==> src/rtl/legv8_control_fsm.sv <==
// legv8_control_fsm
// Multicycle control unit for the 64-bit LEGv8 datapath. Latches the ROM
// instruction in FETCH, decodes it in EXEC (plus MEM/WB for LDUR) and drives
// the 29-bit control word and 64-bit constant to the datapath. Unknown
// opcodes park the unit in HALT until reset.
module legv8_control_fsm (
  input  logic        clock,
  input  logic        reset,
  input  logic [31:0] I,
  input  logic [3:0]  Status,
  input  logic        Zero,
  output logic [28:0] cw,
  output logic [63:0] k,
  output logic        halted
);

  localparam logic [2:0] ST_FETCH = 3'd0;
  localparam logic [2:0] ST_EXEC  = 3'd1;
  localparam logic [2:0] ST_MEM   = 3'd2;
  localparam logic [2:0] ST_WB    = 3'd3;
  localparam logic [2:0] ST_HALT  = 3'd4;

  localparam logic [10:0] OP_ADD  = 11'b10001011000;
  localparam logic [10:0] OP_SUB  = 11'b11001011000;
  localparam logic [10:0] OP_ADDS = 11'b10101011000;
  localparam logic [10:0] OP_SUBS = 11'b11101011000;
  localparam logic [10:0] OP_AND  = 11'b10001010000;
  localparam logic [10:0] OP_ORR  = 11'b10101010000;
  localparam logic [10:0] OP_EOR  = 11'b11001010000;
  localparam logic [10:0] OP_LSL  = 11'b11010011011;
  localparam logic [10:0] OP_LSR  = 11'b11010011010;
  localparam logic [10:0] OP_STUR = 11'b11111000000;
  localparam logic [10:0] OP_LDUR = 11'b11111000010;
  localparam logic [10:0] OP_BR   = 11'b11010110000;
  localparam logic [9:0]  OP_ADDI = 10'b1001000100;
  localparam logic [9:0]  OP_SUBI = 10'b1101000100;
  localparam logic [8:0]  OP_MOVZ = 9'b110100101;
  localparam logic [7:0]  OP_CBZ  = 8'b10110100;
  localparam logic [7:0]  OP_CBNZ = 8'b10110101;
  localparam logic [7:0]  OP_BCND = 8'b01010100;
  localparam logic [5:0]  OP_B    = 6'b000101;
  localparam logic [5:0]  OP_BL   = 6'b100101;

  localparam logic [4:0] FS_AND = 5'b00000;
  localparam logic [4:0] FS_ORR = 5'b00100;
  localparam logic [4:0] FS_ADD = 5'b01000;
  localparam logic [4:0] FS_SUB = 5'b01001;
  localparam logic [4:0] FS_EOR = 5'b01100;
  localparam logic [4:0] FS_LSL = 5'b10000;
  localparam logic [4:0] FS_LSR = 5'b10100;

  logic [2:0]  r_state;
  logic [31:0] r_ir;
  logic [2:0]  w_nextState;

  logic        w_statusLoad, w_bSel, w_pcSel, w_memWrite, w_regWrite;
  logic [1:0]  w_enable, w_ps;
  logic [4:0]  w_fs, w_sb, w_sa, w_da;
  logic [63:0] w_k;

  logic [10:0] w_op11;
  logic [9:0]  w_op10;
  logic [8:0]  w_op9;
  logic [7:0]  w_op8;
  logic [5:0]  w_op6;
  logic        w_isRType;
  logic        w_condTrue;
  logic        w_flagV, w_flagC, w_flagZ, w_flagN;
  logic [63:0] w_imm9Sext, w_imm19Sext, w_imm26Sext, w_imm12, w_shamt, w_movz;

  assign w_op11 = r_ir[31:21];
  assign w_op10 = r_ir[31:22];
  assign w_op9  = r_ir[31:23];
  assign w_op8  = r_ir[31:24];
  assign w_op6  = r_ir[31:26];

  assign w_isRType = (w_op11 == OP_ADD) || (w_op11 == OP_SUB) || (w_op11 == OP_ADDS) ||
                     (w_op11 == OP_SUBS) || (w_op11 == OP_AND) || (w_op11 == OP_ORR) ||
                     (w_op11 == OP_EOR);

  assign w_imm9Sext  = {{55{r_ir[20]}}, r_ir[20:12]};
  assign w_imm19Sext = {{45{r_ir[23]}}, r_ir[23:5]};
  assign w_imm26Sext = {{38{r_ir[25]}}, r_ir[25:0]};
  assign w_imm12     = {52'd0, r_ir[21:10]};
  assign w_shamt     = {58'd0, r_ir[15:10]};
  assign w_movz      = {48'd0, r_ir[20:5]} << {r_ir[22:21], 4'b0000};

  assign {w_flagV, w_flagC, w_flagZ, w_flagN} = Status;

  // State and instruction register; I is captured only while in FETCH
  always_ff @(posedge clock) begin
    if (reset) begin
      r_state <= ST_FETCH;
      r_ir    <= '0;
    end else begin
      r_state <= w_nextState;
      if (r_state == ST_FETCH) r_ir <= I;
    end
  end

  // B.cond evaluation against the registered flags; 1111 is never taken
  always_comb begin
    w_condTrue = 1'b0;
    case (r_ir[3:0])
      4'b0000: w_condTrue = w_flagZ;
      4'b0001: w_condTrue = !w_flagZ;
      4'b0010: w_condTrue = w_flagC;
      4'b0011: w_condTrue = !w_flagC;
      4'b0100: w_condTrue = w_flagN;
      4'b0101: w_condTrue = !w_flagN;
      4'b0110: w_condTrue = w_flagV;
      4'b0111: w_condTrue = !w_flagV;
      4'b1000: w_condTrue = w_flagC && !w_flagZ;
      4'b1001: w_condTrue = !w_flagC || w_flagZ;
      4'b1010: w_condTrue = (w_flagN == w_flagV);
      4'b1011: w_condTrue = (w_flagN != w_flagV);
      4'b1100: w_condTrue = !w_flagZ && (w_flagN == w_flagV);
      4'b1101: w_condTrue = w_flagZ || (w_flagN != w_flagV);
      4'b1110: w_condTrue = 1'b1;
      default: w_condTrue = 1'b0;
    endcase
  end

  // Control word, constant and next state; everything defaults to zero so
  // unmatched opcodes naturally emit a null control word on their way to HALT
  always_comb begin
    w_statusLoad = 1'b0;
    w_bSel       = 1'b0;
    w_pcSel      = 1'b0;
    w_memWrite   = 1'b0;
    w_regWrite   = 1'b0;
    w_enable     = 2'b00;
    w_ps         = 2'b00;
    w_fs         = 5'd0;
    w_sb         = 5'd0;
    w_sa         = 5'd0;
    w_da         = 5'd0;
    w_k          = 64'd0;
    w_nextState  = ST_FETCH;
    case (r_state)
      ST_FETCH: w_nextState = ST_EXEC;
      ST_EXEC: begin
        w_nextState = ST_FETCH;
        if (w_isRType) begin
          w_sa         = r_ir[9:5];
          w_sb         = r_ir[20:16];
          w_da         = r_ir[4:0];
          w_bSel       = 1'b1;
          w_regWrite   = 1'b1;
          w_ps         = 2'b01;
          w_statusLoad = (w_op11 == OP_ADDS) || (w_op11 == OP_SUBS);
          if ((w_op11 == OP_ADD) || (w_op11 == OP_ADDS))      w_fs = FS_ADD;
          else if ((w_op11 == OP_SUB) || (w_op11 == OP_SUBS)) w_fs = FS_SUB;
          else if (w_op11 == OP_AND)                          w_fs = FS_AND;
          else if (w_op11 == OP_ORR)                          w_fs = FS_ORR;
          else                                                w_fs = FS_EOR;
        end else if ((w_op11 == OP_LSL) || (w_op11 == OP_LSR)) begin
          w_sa       = r_ir[9:5];
          w_da       = r_ir[4:0];
          w_regWrite = 1'b1;
          w_ps       = 2'b01;
          w_fs       = (w_op11 == OP_LSL) ? FS_LSL : FS_LSR;
          w_k        = w_shamt;
        end else if (w_op11 == OP_STUR) begin
          w_sa       = r_ir[9:5];
          w_sb       = r_ir[4:0];
          w_fs       = FS_ADD;
          w_k        = w_imm9Sext;
          w_enable   = 2'b11;
          w_memWrite = 1'b1;
          w_ps       = 2'b01;
        end else if (w_op11 == OP_LDUR) begin
          w_nextState = ST_MEM;
        end else if (w_op11 == OP_BR) begin
          w_sa    = r_ir[9:5];
          w_pcSel = 1'b1;
          w_ps    = 2'b10;
        end else if ((w_op10 == OP_ADDI) || (w_op10 == OP_SUBI)) begin
          w_sa       = r_ir[9:5];
          w_da       = r_ir[4:0];
          w_regWrite = 1'b1;
          w_ps       = 2'b01;
          w_fs       = (w_op10 == OP_ADDI) ? FS_ADD : FS_SUB;
          w_k        = w_imm12;
        end else if (w_op9 == OP_MOVZ) begin
          w_sa       = 5'd31;
          w_da       = r_ir[4:0];
          w_regWrite = 1'b1;
          w_ps       = 2'b01;
          w_fs       = FS_ORR;
          w_k        = w_movz;
        end else if ((w_op8 == OP_CBZ) || (w_op8 == OP_CBNZ)) begin
          w_sa   = r_ir[4:0];
          w_sb   = 5'd31;
          w_bSel = 1'b1;
          w_fs   = FS_ADD;
          w_k    = w_imm19Sext;
          w_ps   = ((w_op8 == OP_CBZ) ? Zero : !Zero) ? 2'b11 : 2'b01;
        end else if ((w_op8 == OP_BCND) && (r_ir[3:0] != 4'b1111)) begin
          w_k  = w_imm19Sext;
          w_ps = w_condTrue ? 2'b11 : 2'b01;
        end else if ((w_op6 == OP_B) || (w_op6 == OP_BL)) begin
          w_ps = 2'b11;
          w_k  = w_imm26Sext;
          if (w_op6 == OP_BL) begin
            w_da       = 5'd30;
            w_enable   = 2'b10;
            w_regWrite = 1'b1;
          end
        end else begin
          w_nextState = ST_HALT;
        end
      end
      ST_MEM, ST_WB: begin
        w_sa     = r_ir[9:5];
        w_fs     = FS_ADD;
        w_k      = w_imm9Sext;
        w_enable = 2'b01;
        if (r_state == ST_WB) begin
          w_da        = r_ir[4:0];
          w_regWrite  = 1'b1;
          w_ps        = 2'b01;
          w_nextState = ST_FETCH;
        end else begin
          w_nextState = ST_WB;
        end
      end
      ST_HALT: w_nextState = ST_HALT;
      default: w_nextState = ST_FETCH;
    endcase
  end

  assign cw = {w_statusLoad, w_bSel, w_pcSel, w_memWrite, w_regWrite,
               w_enable, w_ps, w_fs, w_sb, w_sa, w_da};
  assign k      = w_k;
  assign halted = (r_state == ST_HALT);

endmodule

==> config.mk <==
export PLATFORM = asap7
export DESIGN_NAME = legv8_control_fsm
export DESIGN_NICKNAME = d
export VERILOG_FILES = /design/src/rtl/legv8_control_fsm.sv
export SDC_FILE = /design/constraint.sdc
export NUM_CORES = 1
export LEC_CHECK = 0
export BUFFER_PORTS_ARGS = -buffer_cell BUFx2_ASAP7_75t_R
export CORE_MARGIN = 1
export CORE_UTILIZATION = 50
export CORNER = TC
export CTS_CLUSTER_DIAMETER = 30
export DETAILED_ROUTE_END_ITERATION = 10
export PLACE_DENSITY = 0.89
export SYNTH_ARGS = -nofsm -noshare
export SYNTH_HDL_FRONTEND = slang
export SYNTH_SLANG_ARGS = --single-unit
==> constraint.sdc <==
# times in ps, capacitances in fF
create_clock -name clock -period 510 [get_ports clock]
set_input_delay 0 -clock clock [delete_from_list [all_inputs] [get_ports clock]]
set_output_delay 0 -clock clock [all_outputs]
set_load 2 [all_outputs]
Word-level counts from Yosys, hierarchy flattened
Index checks and enable logic that the tools add are counted.
{ "op_classes": {"n_shift": 1, "n_addsub": 0, "n_eq_ne": 41, "magnitude_cmp": 0, "n_mux": 131, "n_mul": 0, "n_div": 0, "n_bitwise": 0, "reduce_logical": 26} }
{ "op_table": {"columns": ["operator", "n"], "rows": [
  ["64-bit 2-to-1 mux", 10],
  ["5-bit 2-to-1 mux", 31],
  ["11-bit equality test, second input constant", 12],
  ["64-bit one-hot mux with 2 select lines", 1],
  ["16-bit by 6-bit << shifter with 64-bit output", 1],
  ["2-bit 2-to-1 mux", 24],
  ["4-bit 2-to-1 mux", 10],
  ["1-bit 2-to-1 mux", 36],
  ["3-bit 2-to-1 mux", 11],
  ["5-bit one-hot mux with 2 select lines", 3],
  ["4-bit equality test, second input constant", 7],
  ["10-bit equality test, second input constant", 2],
  ["4-bit by 3-bit equality test with 1-bit output, second input constant", 4],
  ["8-bit equality test, second input constant", 2],
  ["1-bit logical OR", 15],
  ["1-bit one-hot mux with 15 select lines", 1],
  ["3-bit one-hot mux with 4 select lines", 1],
  ["9-bit equality test, second input constant", 1],
  ["4-bit by 2-bit equality test with 1-bit output, second input constant", 2],
  ["8-bit by 7-bit equality test with 1-bit output, second input constant", 1],
  ["2-bit one-hot mux with 2 select lines", 2],
  ["3-bit by 2-bit equality test with 1-bit output, second input constant", 2],
  ["6-bit by 3-bit equality test with 1-bit output, second input constant", 1],
  ["6-bit equality test, second input constant", 1],
  ["12 further kinds", 18]
]} }
{ "totals": {"output_inout_bits": 94, "wordCells": 201, "latch_bits": 0, "mem_count": 0, "regBits": 35, "ramBits": 0, "input_bits": 39, "mem_bits_ro": 0} }

Longest topological paths before layout
{ "depth": {"depth_word": 14, "mapped_depth": 10, "ltp_nobuf": 6} }

Worst setup path before layout
No wires, ideal clock.
{ "synth_timing": {"path_type": "register to output", "startpoint": "register r_ir[28]", "endpoint": "output k[13]", "setup_slack_ps": 220.1, "t_arrival_ps": 289.9, "n_path_buf": 1, "stages_incl_launch_ff": 8, "required_time_ps": 510.0, "cell_sequence": "DFFHQNx1 INVx1 AND3x1 AND4x1 AO211x2 BUFx4f AO21x1 AO21x1"} }
{ "synth_via": {"elab_chain_cells": 13, "elab_cells_between_ends": 42, "cone_classes": "eq/ne: 20; mux: 11; reduce/logical: 11"} }
{ "synth_rtl": {"columns": ["element", "line", "text"], "rows": [
  ["from (decl)", "53", "logic [31:0] r_ir;"],
  ["from (signal assigned)", "94", "r_ir <= '0;"],
  ["from (signal assigned)", "97", "if (r_state == ST_FETCH) r_ir <= I;"],
  ["6-bit by 3-bit equality test with 1-bit output or 6-bit equality test (tied branches)", "202", "end else if ((w_op6 == OP_B) || (w_op6 == OP_BL)) begin"],
  ["1-bit logical OR", "202", null],
  ["64-bit 2-to-1 mux", "202", null],
  ["64-bit 2-to-1 mux", "199", "end else if ((w_op8 == OP_BCND) && (r_ir[3:0] != 4'b1111)) begin"],
  ["64-bit 2-to-1 mux", "192", "end else if ((w_op8 == OP_CBZ) || (w_op8 == OP_CBNZ)) begin"],
  ["64-bit 2-to-1 mux", "185", "end else if (w_op9 == OP_MOVZ) begin"],
  ["64-bit 2-to-1 mux", "178", "end else if ((w_op10 == OP_ADDI) || (w_op10 == OP_SUBI)) begin"],
  ["64-bit 2-to-1 mux", "174", "end else if (w_op11 == OP_BR) begin"],
  ["64-bit 2-to-1 mux", "172", "end else if (w_op11 == OP_LDUR) begin"],
  ["64-bit 2-to-1 mux", "164", "end else if (w_op11 == OP_STUR) begin"],
  ["64-bit 2-to-1 mux", "157", "end else if ((w_op11 == OP_LSL) || (w_op11 == OP_LSR)) begin"],
  ["64-bit 2-to-1 mux *", "144", "if (w_isRType) begin"],
  ["64-bit one-hot mux with 2 select lines *", "140", "case (r_state)"],
  ["to (decl)", "13", "output logic [63:0] k,"]
]} }
Every way passes the cells marked *; elsewhere a longest branch is shown, timed or not.

Worst setup path in the final report
{ "layout_timing": {"startpoint": "register r_ir[28]", "endpoint": "output k[41]"} }
The elaborated chain is that of the path after synthesis.

==> results.sh <==
export IMPL_syn_to_final_growth_pct=21.4
export IMPL_dr_pass1_iters=4
export IMPL_cts_resized=0
export IMPL_grt_max_degree=65
export IMPL_ys_ff_latch=35
export IMPL_ant_nets=0
export IMPL_wirelength_um=1620
export IMPL_cap_viol_max_count=0
export IMPL_cts_tree="built"
export IMPL_syn_instance_count=532
export IMPL_intPower_mw=0.199
export IMPL_grt_pass1_vias=5289
export IMPL_dp_slack_ps=98.5
export IMPL_outcome="completed"
export IMPL_yosysMostFrequentCell="NAND2x1"
export IMPL_place_congestion=0.646
export IMPL_path_max_fanout=39
export IMPL_switching_share_pct=43.6
export IMPL_synth_top_area_share_pct=17.3
export IMPL_fin_tns_setup_ps=0
export IMPL_hold_start="I[20]"
export IMPL_start_util_pct=52.0
export IMPL_io_pins=133
export IMPL_synth_cell_types=38
export IMPL_p_leak_nw=75.7
export IMPL_period_share_pct=94.6
export IMPL_drtIter0Drc=217
export IMPL_placed_cell_area_um2=66.2
export IMPL_synthAdderAreaFrac_pct=0
export IMPL_rsz0062_at_grt="false"
export IMPL_io_buffers=131
export IMPL_clk_latency_ps=57
export IMPL_power_density_mw_per_mm2=4920
export IMPL_rows=39
export IMPL_synthSimpleGateAreaFrac_pct=33.1
export IMPL_cts_htree_levels=2
export IMPL_syn_cell_area_um2=59.1
export IMPL_stdcell_area_um2=71.8
export IMPL_cts_sinks=35
export IMPL_diodes=0
export IMPL_cp_startpoint="r_ir[28]"
export IMPL_slew_viol_final=0
export IMPL_routedWlPerCell_um=2.14
export IMPL_grt_use_m2_pct=26.0
export IMPL_critPathRequiredTime_ps=510
export IMPL_ys_warn_count=1
export IMPL_die_x_um=12.9
export IMPL_crit_path_start_kind="flip-flop"
export IMPL_criticalPathCategory="flip-flop to output port"
export IMPL_finalSetupViolations=0
export IMPL_synth_area_leader_cell="DFFHQNx1"
export IMPL_clk_pin_slew_ps=24
export IMPL_synth_compound_area_share_pct=36.4
export IMPL_r2r_start="r_state[1]"
export IMPL_comb_power_share_pct=43.0
export IMPL_drive_gt1_share_pct=52.6
export IMPL_relSlewSlack_pct=24.0
export IMPL_worst_slew_pin_slew_ps=243
export IMPL_gr_total_overflow=0
export IMPL_worst_slack_ps=27.4
export IMPL_clockRootBuffer="BUFx4"
export IMPL_placedCellCount=685
export IMPL_m3_usage_pct=23.0
export IMPL_synth_comb_area_leader="compound AO/OA/AOI/OAI gates"
export IMPL_syn_nets=571
export IMPL_track_usage_pct=11.5
export IMPL_place_hpwl_um=1240
export IMPL_ys_async_sr_fraction_pct=0
export IMPL_ys_seq_area_share_pct=17.3
export IMPL_finClkSkew_ps=3.32
export IMPL_holdCritPathClass="input port to flip-flop"
export IMPL_cts_buffers=5
export IMPL_fmax_mhz=2070
export IMPL_die_y_um=12.9
export IMPL_synthTopCellsByArea="DFFHQNx1 (17%), NAND2x1 (11%), OA21x2 (9.7%)"
export IMPL_die_area_um2=166
export IMPL_worstPathArrival_ps=483
export IMPL_fin_crit_ps=483
export IMPL_ctsLongestPathBuffers=2
export IMPL_use_m4_pct=3.04
export IMPL_placeableCoreArea_um2=114
export IMPL_hold_viol=0
export IMPL_end_kind="output port"
export IMPL_seq_power_share_pct=40.4
export IMPL_clkPwrFrac_pct=16.6
export IMPL_worst_hold_slack_ps=5.70
export IMPL_synth_xor_area_share_pct=0.814
export IMPL_synthTopCellsByCount="NAND2x1 (75), OA21x2 (56), BUFx2 (47), INVx1 (41), OA211x2 (37)"
export IMPL_grt_busiest_layer="M2"
export IMPL_syn_area_per_cell_um2=0.111
export IMPL_yosys_most_used_dff="DFFHQNx1"
export IMPL_peakVddDrop_uv=2460
export IMPL_final_cells=757
export IMPL_drcViolationCount=0
export IMPL_grt_pass1_wl_um=2500
export IMPL_nets=717
export IMPL_power_switching_mw=0.154
export IMPL_vias_per_cell=7.71
export IMPL_vias=5840
## repair_timing
item                                   in CTS  in global routing
endpoints found under the hold margin      32                  0
setup buffers                               0                  0
hold buffers                               64                  0
## power groups by stage
stage / Clock [mW] / Sequential [mW] / Combinational [mW]
after global routing: 0.0612 / 0.144 / 0.157
final: 0.0587 / 0.143 / 0.152
after detailed placement: 0 / 0.145 / 0.140
after floorplan: 0 / 0.123 / 0.149
after global placement: 0 / 0.144 / 0.138
after CTS: 0.0583 / 0.142 / 0.149
## metrics by stage
step / utilization [%] / total power, mW
after floorplan: - / 0.272
after global placement: 58.2 / 0.282
after detailed placement: 58.2 / 0.285
after CTS: 63.1 / 0.348
after global routing: 63.1 / 0.362
final: 63.1 / 0.353
## sequential cells by signal, indices dropped and copies added, names as in the netlist
signal	cells
r_state	3
r_ir	32
## per-layer routing
layer  vias to the layer above  share of wire (%)  routed length, um
M4                          98                 14                231
M5                           2                4.4                 72
M7                           -                  0                  0
M1                        2192                  -                  -
M6                           0                  0                  0
M2                        3011                 33                538
M3                         537                 48                775
## critical path, cell delays in order (launching register included)
cell,delay [ps]
DFFHQNx1,73
INVx1,30
AND4x1,71
NAND2x1,16
BUFx3,38
OAI21x1,20
OAI21x1,13
BUFx3,81
NAND2x1,39
BUFx2,29
## cell type report
class / instances / area [um2]
clock inverter: 2 / 0.175
tie: 1 / 0.0437
clock buffer: 6 / 0.714
sequential: 35 / 10.2
fill: 579 / 41.9
timing repair buffer: 203 / 14.9
tap: 78 / 2.27
inverter: 42 / 1.87
multi-input combinational: 390 / 41.6
## placed cells by master, fill, tap and decap left out, types with 6 or more instances in the layout
cell	count
AND5x1	7
AO32x1	6
OAI22x1	8
OA211x2	37
AO221x1	13
AND4x1	11
AOI21x1	6
BUFx2	195
OR2x2	9
AND2x2	12
NOR2x1	10
NAND2x1	75
AO21x1	25
AND3x1	28
INVx1	41
DFFHQNx1	35
BUFx3	8
AOI211x1	6
OR3x1	18
OAI21x1	19
OA21x2	56
NAND2x2	18
OR4x1	7
## cells by family (layout without fill, tap and decap cells)
kind of cell,count (synthesis),count (layout)
simple gates,202,202
compound gates,185,185
buf+inv,106,253
flops,35,35
xor+xnor,3,3
other cells,1,1
## worst paths after layout
kind	endpoint	slack, ps	cells after the start
hold / removal	r_ir[20]	6	4
setup reg to reg	r_ir[1]	173	5
setup / recovery	k[41]	27	9
hold reg to reg	r_state[0]	67	1
No activity file was read; power rests on OpenSTA's default activity.
